[src/rtl/ysyx_22040895_wb_arbiter_pkg.sv]
// Shared constants and types for the register-file writeback arbiter slice.
package ysyx_22040895_wb_arbiter_pkg;

  localparam int ADDR_W = 5;
  localparam int DATA_W = 64;
  localparam int NREG   = 32;

  localparam logic [ADDR_W-1:0] X0_ADDR = 5'd0;

  // Enable levels shared with the register file ports.
  localparam logic WEN_ON  = 1'b1;
  localparam logic WEN_OFF = 1'b0;

  typedef enum logic [1:0] {
    GNT_NONE = 2'd0,
    GNT_REQ0 = 2'd1,
    GNT_REQ1 = 2'd2
  } gnt_e;

  function automatic logic is_x0(input logic [ADDR_W-1:0] addr);
    return addr == X0_ADDR;
  endfunction

endpackage

[src/rtl/ysyx_22040895_wb_arbiter_if.sv]
// Issue, writeback-request, register-file and hazard-query signals of the arbiter.
interface ysyx_22040895_wb_arbiter_if;
  import ysyx_22040895_wb_arbiter_pkg::*;

  logic              issue_valid;
  logic [ADDR_W-1:0] issue_rd;
  logic              issue_ready;
  logic              req0_valid;
  logic [ADDR_W-1:0] req0_addr;
  logic [DATA_W-1:0] req0_data;
  logic              req0_ready;
  logic              req1_valid;
  logic [ADDR_W-1:0] req1_addr;
  logic [DATA_W-1:0] req1_data;
  logic              req1_ready;
  logic              we_o;
  logic [ADDR_W-1:0] waddr_o;
  logic [DATA_W-1:0] wdata_o;
  logic [ADDR_W-1:0] q1_addr;
  logic [ADDR_W-1:0] q2_addr;
  logic              q1_busy;
  logic              q2_busy;

  modport slave (
    input  issue_valid, issue_rd, req0_valid, req0_addr, req0_data,
           req1_valid, req1_addr, req1_data, q1_addr, q2_addr,
    output issue_ready, req0_ready, req1_ready, we_o, waddr_o, wdata_o,
           q1_busy, q2_busy
  );

  modport master (
    output issue_valid, issue_rd, req0_valid, req0_addr, req0_data,
           req1_valid, req1_addr, req1_data, q1_addr, q2_addr,
    input  issue_ready, req0_ready, req1_ready, we_o, waddr_o, wdata_o,
           q1_busy, q2_busy
  );

endinterface

[src/rtl/ysyx_22040895_wb_scoreboard.sv]
// Pending-write scoreboard: one bit per architectural register, set on issue,
// cleared when the register file commits the write.
module ysyx_22040895_wb_scoreboard
  import ysyx_22040895_wb_arbiter_pkg::*;
(
  input  logic              clk,
  input  logic              rst,
  input  logic              issue_valid,
  input  logic [ADDR_W-1:0] issue_rd,
  input  logic              we,
  input  logic [ADDR_W-1:0] waddr,
  input  logic [ADDR_W-1:0] q1_addr,
  input  logic [ADDR_W-1:0] q2_addr,
  output logic              issue_ready,
  output logic              q1_busy,
  output logic              q2_busy
);

  logic [NREG-1:0] pending_r;
  logic [NREG-1:0] set_s;
  logic [NREG-1:0] clr_s;

  // Combinational issue acceptance and hazard queries.
  always_comb begin
    issue_ready = !rst && (is_x0(issue_rd) || !pending_r[issue_rd]);
    q1_busy     = !rst && !is_x0(q1_addr) && pending_r[q1_addr];
    q2_busy     = !rst && !is_x0(q2_addr) && pending_r[q2_addr];
  end

  // One-hot set and clear vectors for this cycle.
  always_comb begin
    set_s = {NREG{1'b0}};
    clr_s = {NREG{1'b0}};
    if (issue_valid && issue_ready && !is_x0(issue_rd)) begin
      set_s[issue_rd] = 1'b1;
    end else begin
      set_s = {NREG{1'b0}};
    end
    if (we == WEN_ON) begin
      clr_s[waddr] = 1'b1;
    end else begin
      clr_s = {NREG{1'b0}};
    end
  end

  // Pending vector; a same-cycle set overrides the clear.
  always_ff @(posedge clk) begin
    if (rst) begin
      pending_r <= {NREG{1'b0}};
    end else begin
      pending_r <= (pending_r & ~clr_s) | set_s;
    end
  end

endmodule

[src/rtl/ysyx_22040895_wb_arbiter.sv]
// Round-robin arbiter between EXU and LSU writebacks, driving the register
// file write port from a registered stage and hosting the pending scoreboard.
module ysyx_22040895_wb_arbiter
  import ysyx_22040895_wb_arbiter_pkg::*;
(
  input  logic                          clk,
  input  logic                          rst,
  ysyx_22040895_wb_arbiter_if.slave     bus
);

  gnt_e              gnt_s;
  logic              prefer1_r;
  logic              we_r;
  logic [ADDR_W-1:0] waddr_r;
  logic [DATA_W-1:0] wdata_r;
  logic              issue_ready_s;
  logic              q1_busy_s;
  logic              q2_busy_s;

  // Grant selection; prefer1_r only matters when both requesters are valid.
  always_comb begin
    gnt_s = GNT_NONE;
    if (rst) begin
      gnt_s = GNT_NONE;
    end else begin
      case ({bus.req1_valid, bus.req0_valid})
        2'b01:   gnt_s = GNT_REQ0;
        2'b10:   gnt_s = GNT_REQ1;
        2'b11:   gnt_s = prefer1_r ? GNT_REQ1 : GNT_REQ0;
        default: gnt_s = GNT_NONE;
      endcase
    end
  end

  assign bus.req0_ready = (gnt_s == GNT_REQ0);
  assign bus.req1_ready = (gnt_s == GNT_REQ1);

  // Round-robin pointer, moved only by contested grants.
  always_ff @(posedge clk) begin
    if (rst) begin
      prefer1_r <= 1'b0;
    end else if (bus.req0_valid && bus.req1_valid) begin
      prefer1_r <= (gnt_s == GNT_REQ0);
    end else begin
      prefer1_r <= prefer1_r;
    end
  end

  // Register file write stage; x0 writes update address/data but not enable.
  always_ff @(posedge clk) begin
    if (rst) begin
      we_r    <= WEN_OFF;
      waddr_r <= {ADDR_W{1'b0}};
      wdata_r <= {DATA_W{1'b0}};
    end else begin
      case (gnt_s)
        GNT_REQ0: begin
          we_r    <= is_x0(bus.req0_addr) ? WEN_OFF : WEN_ON;
          waddr_r <= bus.req0_addr;
          wdata_r <= bus.req0_data;
        end
        GNT_REQ1: begin
          we_r    <= is_x0(bus.req1_addr) ? WEN_OFF : WEN_ON;
          waddr_r <= bus.req1_addr;
          wdata_r <= bus.req1_data;
        end
        default: begin
          we_r    <= WEN_OFF;
          waddr_r <= waddr_r;
          wdata_r <= wdata_r;
        end
      endcase
    end
  end

  assign bus.we_o    = we_r;
  assign bus.waddr_o = waddr_r;
  assign bus.wdata_o = wdata_r;

  ysyx_22040895_wb_scoreboard u_scoreboard (
    .clk         (clk),
    .rst         (rst),
    .issue_valid (bus.issue_valid),
    .issue_rd    (bus.issue_rd),
    .we          (we_r),
    .waddr       (waddr_r),
    .q1_addr     (bus.q1_addr),
    .q2_addr     (bus.q2_addr),
    .issue_ready (issue_ready_s),
    .q1_busy     (q1_busy_s),
    .q2_busy     (q2_busy_s)
  );

  assign bus.issue_ready = issue_ready_s;
  assign bus.q1_busy     = q1_busy_s;
  assign bus.q2_busy     = q2_busy_s;

endmodule

[src/flat_wrapper.sv]
// flat-port wrapper written by rule: the top's interface ports become plain ports
module ysyx_22040895_wb_arbiter_flat import ysyx_22040895_wb_arbiter_pkg::*;
  (clk, rst, bus_issue_valid, bus_issue_rd, bus_req0_valid, bus_req0_addr, bus_req0_data, bus_req1_valid, bus_req1_addr, bus_req1_data, bus_q1_addr, bus_q2_addr, bus_issue_ready, bus_req0_ready, bus_req1_ready, bus_we_o, bus_waddr_o, bus_wdata_o, bus_q1_busy, bus_q2_busy);
  ysyx_22040895_wb_arbiter_if bus_i ();
  input  logic clk;
  input  logic rst;
  input wire logic [$bits(bus_i.issue_valid)-1:0] bus_issue_valid;
  input wire logic [$bits(bus_i.issue_rd)-1:0] bus_issue_rd;
  input wire logic [$bits(bus_i.req0_valid)-1:0] bus_req0_valid;
  input wire logic [$bits(bus_i.req0_addr)-1:0] bus_req0_addr;
  input wire logic [$bits(bus_i.req0_data)-1:0] bus_req0_data;
  input wire logic [$bits(bus_i.req1_valid)-1:0] bus_req1_valid;
  input wire logic [$bits(bus_i.req1_addr)-1:0] bus_req1_addr;
  input wire logic [$bits(bus_i.req1_data)-1:0] bus_req1_data;
  input wire logic [$bits(bus_i.q1_addr)-1:0] bus_q1_addr;
  input wire logic [$bits(bus_i.q2_addr)-1:0] bus_q2_addr;
  output wire logic [$bits(bus_i.issue_ready)-1:0] bus_issue_ready;
  output wire logic [$bits(bus_i.req0_ready)-1:0] bus_req0_ready;
  output wire logic [$bits(bus_i.req1_ready)-1:0] bus_req1_ready;
  output wire logic [$bits(bus_i.we_o)-1:0] bus_we_o;
  output wire logic [$bits(bus_i.waddr_o)-1:0] bus_waddr_o;
  output wire logic [$bits(bus_i.wdata_o)-1:0] bus_wdata_o;
  output wire logic [$bits(bus_i.q1_busy)-1:0] bus_q1_busy;
  output wire logic [$bits(bus_i.q2_busy)-1:0] bus_q2_busy;
  assign bus_i.issue_valid = bus_issue_valid;
  assign bus_i.issue_rd = bus_issue_rd;
  assign bus_i.req0_valid = bus_req0_valid;
  assign bus_i.req0_addr = bus_req0_addr;
  assign bus_i.req0_data = bus_req0_data;
  assign bus_i.req1_valid = bus_req1_valid;
  assign bus_i.req1_addr = bus_req1_addr;
  assign bus_i.req1_data = bus_req1_data;
  assign bus_i.q1_addr = bus_q1_addr;
  assign bus_i.q2_addr = bus_q2_addr;
  assign bus_issue_ready = bus_i.issue_ready;
  assign bus_req0_ready = bus_i.req0_ready;
  assign bus_req1_ready = bus_i.req1_ready;
  assign bus_we_o = bus_i.we_o;
  assign bus_waddr_o = bus_i.waddr_o;
  assign bus_wdata_o = bus_i.wdata_o;
  assign bus_q1_busy = bus_i.q1_busy;
  assign bus_q2_busy = bus_i.q2_busy;
  ysyx_22040895_wb_arbiter u_core (.clk(clk), .rst(rst), .bus(bus_i));
endmodule
[config.mk]
export PLATFORM = ihp-sg13g2
export DESIGN_NAME = ysyx_22040895_wb_arbiter_flat
export DESIGN_NICKNAME = d
export VERILOG_FILES = /design/src/rtl/ysyx_22040895_wb_arbiter_pkg.sv /design/src/rtl/ysyx_22040895_wb_arbiter_if.sv /design/src/rtl/ysyx_22040895_wb_scoreboard.sv /design/src/rtl/ysyx_22040895_wb_arbiter.sv /design/src/flat_wrapper.sv
export SDC_FILE = /design/constraint.sdc
export NUM_CORES = 1
export LEC_CHECK = 0
export BUFFER_PORTS_ARGS = -buffer_cell sg13g2_buf_2
export CAP_MARGIN = 20
export CORE_UTILIZATION = 50
export CTS_BUF_LIST = sg13g2_buf_4 sg13g2_buf_8
export CTS_CLUSTER_SIZE = 7
export DETAILED_ROUTE_END_ITERATION = 10
export GPL_ROUTABILITY_DRIVEN = 0
export PLACE_DENSITY = 0.87
export SETUP_SLACK_MARGIN = 0.15
export SLEW_MARGIN = 20
export SYNTH_ARGS = -nofsm -noshare
export SYNTH_HDL_FRONTEND = slang
export SYNTH_SLANG_ARGS = --single-unit
[constraint.sdc]
create_clock -name clk -period 1.6 [get_ports clk]
set_clock_uncertainty 0.1 [all_clocks]
set_input_delay 0.16 -clock clk [delete_from_list [all_inputs] [get_ports clk]]
set_output_delay 0.16 -clock clk [all_outputs]
set_load 0.01 [all_outputs]
==> impl_results.md, run 1 <==
* Critical Path AT at 1190 ps
* P_int at 4.87 mW
* Pleak at 589 nW
* Worst Tran Pin Value at 419 ps
* Post-Syn Area at approximately 12000 um2
* Buffer depth of the longest clock path at 2
* GRT Util Overall at 0.111
* DP HPWL at 24400 um
* I/O pin count at 233
* Status: finished with violations
* Congestion Overflow GR at 0
* Startpoint Class: primary input
* DR WL/cell at ~27 um
* Initial core utilization at 0.507
* Die area at between 30000 and 40000 um2
* # DRC at 0
* Simple-Gate Fraction of Synth Area at 0.253
* Commonest non-fill, non-tap cell in the layout: buf_2
* TritonCTS clock tree: built
* Chip Width at 188 um
* XOR/XNOR Fraction of Synth Area at 0.00124
* Post-synthesis mux area share at 0.186
* Synth unique cells at 32
* Post-layout min period at 1450 ps
* Synth Warn # at 1
* Synth Instances at 703
* Post-route ant nets at 0
* CTS root buffer: buf_8
* Storage element area at roughly 5100 um2
* Worst skew pair latency at 240 ps
* Relative slew slack at 0.833
* Share of power burned in registers at 0.618
* Ant. Diodes at 0
* Clock power frac at 0.239
* Most frequent cells in the layout: buf_2 (241), nor2_1 (139), tiehi (103)
* Core Area at 23000 um2
* Compound-Gate Fraction of Synth Area at 0.0625
* Share of cells above drive strength 1 at 0.262
* Pins over their slew limit at 0
* Multi-input gate area at 5890 um2
* IO Port Bufs at 232
* Top FF cell, synth: dfrbpq_1
* Reg2Reg Setup Slack at 290 ps
* Max Cap Viol at 0
* Class of the tightest hold or removal check: in2reg
* Mapped Avg Cell Area at 16.6 um2
* #FFs+latches synth at ~100
* Pwr per Cell Area at roughly 400 nW/um2
* Final WS setup at approximately 150 ps
* Violated checks: max-fanout violations
* Num CTS Buffers at 17
* First-pass DRT Iterations at 5
* Worst EP required at 1340 ps
* Via density at 5.80
* First-pass GRT wire length at roughly 45000 um
* Number of fillers in the final layout at 1159
* # clock sinks at 103
* Register area share after synthesis at 0.433
* DIE HEIGHT at 188 um
* CP Class: in2out
* Vias in the first global route at 6480
* RSZ-0062 raised after global routing: yes
* Reg clk slew, reported paths at 30 ps
* H-tree levels at 4
* Tapcell count at 0
* Routed via count at 6300
* Largest net degree at the start of global routing at 17
* Worst slack at placement at around 140 ps
* Fmax at approximately 0.69 GHz
* Detailed Route WL at 29500 um
* CP endpoint kind: output port
* Comb power frac at 0.142
* Switching fraction of total power at 0.187
* Max-fanout violation count at 1
* Nets at 1237
* Fin. Hold Viols at 0
* CP Max Fanout at 8
* DR iter-0 viols at 455
* Peak VDD IR at between 0.006 and 0.007 V
* Largest family of logic cells by synthesized area: simple AND/OR/NAND/NOR gates
* Tcrit/Tclk final at 0.905
* Final Setup Violations at 0
* Syn-to-layout area delta at 28.8%
* Net switching power at about 1.1 mW
* TNS Setup at 0 ps
* Core Rows at 40
* Initial antenna violation count at 0
==> power by group through the flow <==
stage	registers, mW	logic (mW)	clock network, mW
finish	3.71	0.853	1.44
detailed placement	3.74	0.836	0
floorplan	3.75	0.469	0
global route	3.71	0.926	1.56
CTS	3.70	0.841	1.45
global placement	3.73	0.817	0
==> cells by family after synthesis <==
group | count (synthesis)
xor+xnor | 1
buf+inv | 70
flops | 103
simple gates | 347
other cells | 1
mux | 102
compound gates | 79
==> per-stage QoR <==
step	util	hold WS [ps]	cell area [um2]	total power [mW]	instances
after floorplan	-	153	12400	4.22	805
final	0.653	42.2	15000	5.99	1086
after global routing	0.653	20.7	15000	6.20	1086
after detailed placement	0.630	198	14500	4.57	1057
after global placement	0.630	198	14500	4.55	1057
after CTS	0.650	15.3	15000	6.00	1084
==> cells in the mapped netlist (2+ instances only) <==
| cell type | count | share of area |
|---|---|---|
| nor2b_1 | 40 | 0.031 |
| and4_1 | 2 | 0.0025 |
| a22oi_1 | 5 | 0.0047 |
| mux2_1 | 86 | 0.13 |
| buf_8 | 6 | 0.012 |
| nand2b_1 | 6 | 0.0047 |
| nor4_1 | 3 | 0.0028 |
| nand3b_1 | 6 | 0.0065 |
| o21ai_1 | 65 | 0.051 |
| mux4_1 | 16 | 0.052 |
| nor2b_2 | 2 | 0.0022 |
| dfrbpq_1 | 103 | 0.43 |
| buf_2 | 17 | 0.013 |
| buf_1 | 34 | 0.021 |
| nand3_1 | 16 | 0.012 |
| nor3_1 | 69 | 0.054 |
| nor2_1 | 140 | 0.087 |
| buf_4 | 5 | 0.0062 |
| a21oi_1 | 8 | 0.0062 |
| inv_1 | 5 | 0.0023 |
| nand2_1 | 26 | 0.016 |
| and3_1 | 2 | 0.0022 |
| buf_16 | 2 | 0.0078 |
| nand4_1 | 27 | 0.025 |
| and2_1 | 5 | 0.0039 |
==> area by class of cell <==
type,count,share of cell area
clock inverters,9,0.00326
repair buffers,319,0.188
flip-flops and latches,103,0.338
multi-input cells,529,0.392
clock buffers,17,0.0267
tie cells,103,0.0498
inverters,6,0.00230
==> state kept, by name, indices dropped and copies added, names as in the netlist <==
register,count
u_core.bus.waddr_o,5
u_core.bus.wdata_o,64
u_core.bus.we_o,1
u_core.prefer1_r,1
u_core.u_scoreboard.pending_r,32
==> layer usage <==
metal / track usage / routed length, um / share of wire
Metal4: 0.00567 / 1580 / 0.054
Metal3: 0.161 / 12000 / 0.41
Metal2: 0.291 / 15900 / 0.54
Metal5: 0 / 0 / 0
==> what timing repair did <==
item                       4_1_cts  5_1_grt
setup endpoints to repair        1       10
gates resized for setup          2       15
pin swaps                        0        2
setup buffers                    0        2
hold buffers                     1        0
hold endpoints to repair         1        0
==> final timing paths <==
| kind | to | start | cells after the start |
|---|---|---|---|
| min | u_core.bus.we_o | bus_req1_addr[2] | 3 |
| max reg2reg | u_core.bus.wdata_o[21] | u_core.prefer1_r | 8 |
| max | bus_issue_ready | bus_issue_rd[0] | 8 |
| min reg2reg | u_core.u_scoreboard.pending_r[0] | u_core.u_scoreboard.pending_r[0] | 2 |
==> worst max-delay path, cell delays in order <==
cell	delay, ps
buf_2	100
buf_2	160
mux2_1	200
nand3_1	60
and4_1	180
nand3b_1	100
o21ai_1	120
buf_2	110
(Power assumes the default switching activity.)
==> inputs of run 2 (changes only) <==
clock period = 1.5 ns   (was 1.6 ns; I/O delays follow)
==> run 2 against run 1 <==
  * The run still ends with max-fanout violations unresolved
  * Critical endpoint unchanged
  * Critical path depth unchanged
  * Die area unchanged
  * Via count is 1.1% higher
  * Design area increased by 0.33%
  * Worst hold slack got worse by 3.0 ps
==> impl_results.md, run 2 (synthesis gave the netlist of run 1 again) <==
* Status: finished with violations
* Violated checks: max-fanout violations
* Peak VDD IR at 0.00573 V
* GRT Util Overall at 0.109
* # DRC at 0
* Number of fillers in the final layout at 1141
* TritonCTS clock tree: built
* Nets at about 1200
* Worst EP required at 1250 ps
* Pleak at about 600 nW
* Syn-to-layout area delta at 29.2%
* CP Launch Point: bus_issue_rd[0]
* R2R Path Start: u_core.u_scoreboard.pending_r[16]
* Slowest cell on the critical path: mux2_1
* Die area at 35200 um2
* CP Class: in2out
* Metal4 Resource Use GR at 0.00214
* Multi-input gate area at 5910 um2
* Max Cap Viol at 0
* DR iter-0 viols at 537
* Commonest non-fill, non-tap cell in the layout: buf_2
* Startpoint Class: primary input
* Detailed Route WL at between 20000 and 30000 um
* Hold slack at around 39 ps
* RSZ-0062 raised after global routing: yes
* Final Setup Violations at 0
* Critical Path AT at 1140 ps
* CP endpoint kind: output port
* Max FFs per register at 64
* Post-route ant nets at 0
* Fmax at 0.719 GHz
* Vias in the first global route at 6408
* I/O pin count at 233
* DR WL/cell at ~27 um
* Tapcell count at 0
* Buffer depth of the longest clock path at 2
* Crit-path max cell delay at 180 ps
* Core Area at 23000 um2
* Storage element area at 5080 um2
* TNS Setup at 0 ps
* Routed via count at 6370
* H-tree levels at 4
* First-pass DRT Iterations at 4
* CTS root buffer: buf_8
* Ant. Diodes at 0
* CP Max Fanout at 6
* Initial antenna violation count at 0
* Reg clk slew, reported paths at 30 ps
* IO Port Bufs at 232
* Congestion Overflow GR at 0
* Fin. Hold Viols at 0
* Largest net degree at the start of global routing at 17
* DIE HEIGHT at 188 um
* Pwr per Cell Area at 423 nW/um2
* Max-fanout violation count at 1
* GR Util Metal2 at 0.292
* Busiest grt layer: Metal2
* Core Rows at 40
* Worst Tran Pin Value at ~360 ps
* Initial core utilization at 0.507
* Tcrit/Tclk final at 0.928
* Worst hold start: bus_req1_addr[2]
* Post-layout min period at around 1400 ps
* First-pass GRT wire length at about 45000 um
* Most frequent cells in the layout: buf_2 (246), nor2_1 (138), tiehi (103)
* Class of the tightest hold or removal check: in2reg
* Critical path's most frequent cell: buf_2
* Num CTS Buffers at 17
* Relative slew slack at 0.858
* DP HPWL at 24400 um
* Chip Width at between 150 and 200 um
* Crit path cell chain: buf_2, buf_4, mux2_1, nand3_1, and4_1, nand3b_1, o21ai_1, buf_2
* Via density at ~5.9
* Worst skew pair latency at 230 ps
* Pins over their slew limit at 0
* GR Util Metal3 at 0.160
* # clock sinks at 103
* Share of cells above drive strength 1 at 0.277
[run 2: report_power, final]
part           total (mW)  switching, mW  internal, mW
Clock                1.51          0.665         0.844
Combinational       0.911          0.452         0.458
Sequential           3.95         0.0587          3.90
[run 2: layout make-up]
type / instances / share of cell area
clock buffers: 17 / 0.0266
repair buffers: 319 / 0.189
multi-input cells: 529 / 0.392
inverters: 6 / 0.00229
flip-flops and latches: 103 / 0.337
clock inverters: 9 / 0.00325
tie cells: 103 / 0.0496
[run 2: layer usage]
metal   vias up  routed length (um)
Metal4        4                1260
Metal5        -                   4
Metal3      224               12200
Metal2     2939               16100
Metal1     3203                   -
[run 2: timing repair]
action                     CTS  global route
pin swaps                    3             3
setup endpoints to repair    3            33
resized for setup           22             9
setup buffers                3             3
hold buffers                 0             0
hold endpoints to repair     0             0
[run 2: final timing paths]
path                                             to  slack, ps  cells past startpoint
setup / recovery                    bus_issue_ready        110                      8
hold / removal                      u_core.bus.we_o         40                      3
setup reg to reg  u_core.u_scoreboard.pending_r[28]        170                      8
hold reg to reg               u_core.bus.wdata_o[3]        210                      2
[run 2: critical path: cells and delay by family]
family	cells	cell delay [ps]
multiplexers	1	180
AO/OA/AOI/OAI	1	110
buffers and inverters	3	380
AND/OR/NAND/NOR	3	330
[run 2: through the flow]
| stage | instances | setup slack, ps | area (um2) | total power, mW | util |
|---|---|---|---|---|---|
| 2_1_floorplan | 805 | 311 | 12400 | 4.50 | - |
| 3_3_place_gp | 1054 | 101 | 14500 | 4.85 | 0.629 |
| 3_5_place_dp | 1054 | 30.6 | 14500 | 4.88 | 0.629 |
| 4_1_cts | 1083 | 133 | 15000 | 6.38 | 0.653 |
| 5_1_grt | 1086 | 70.0 | 15100 | 6.59 | 0.655 |
| 6_report | 1086 | 108 | 15100 | 6.37 | 0.655 |
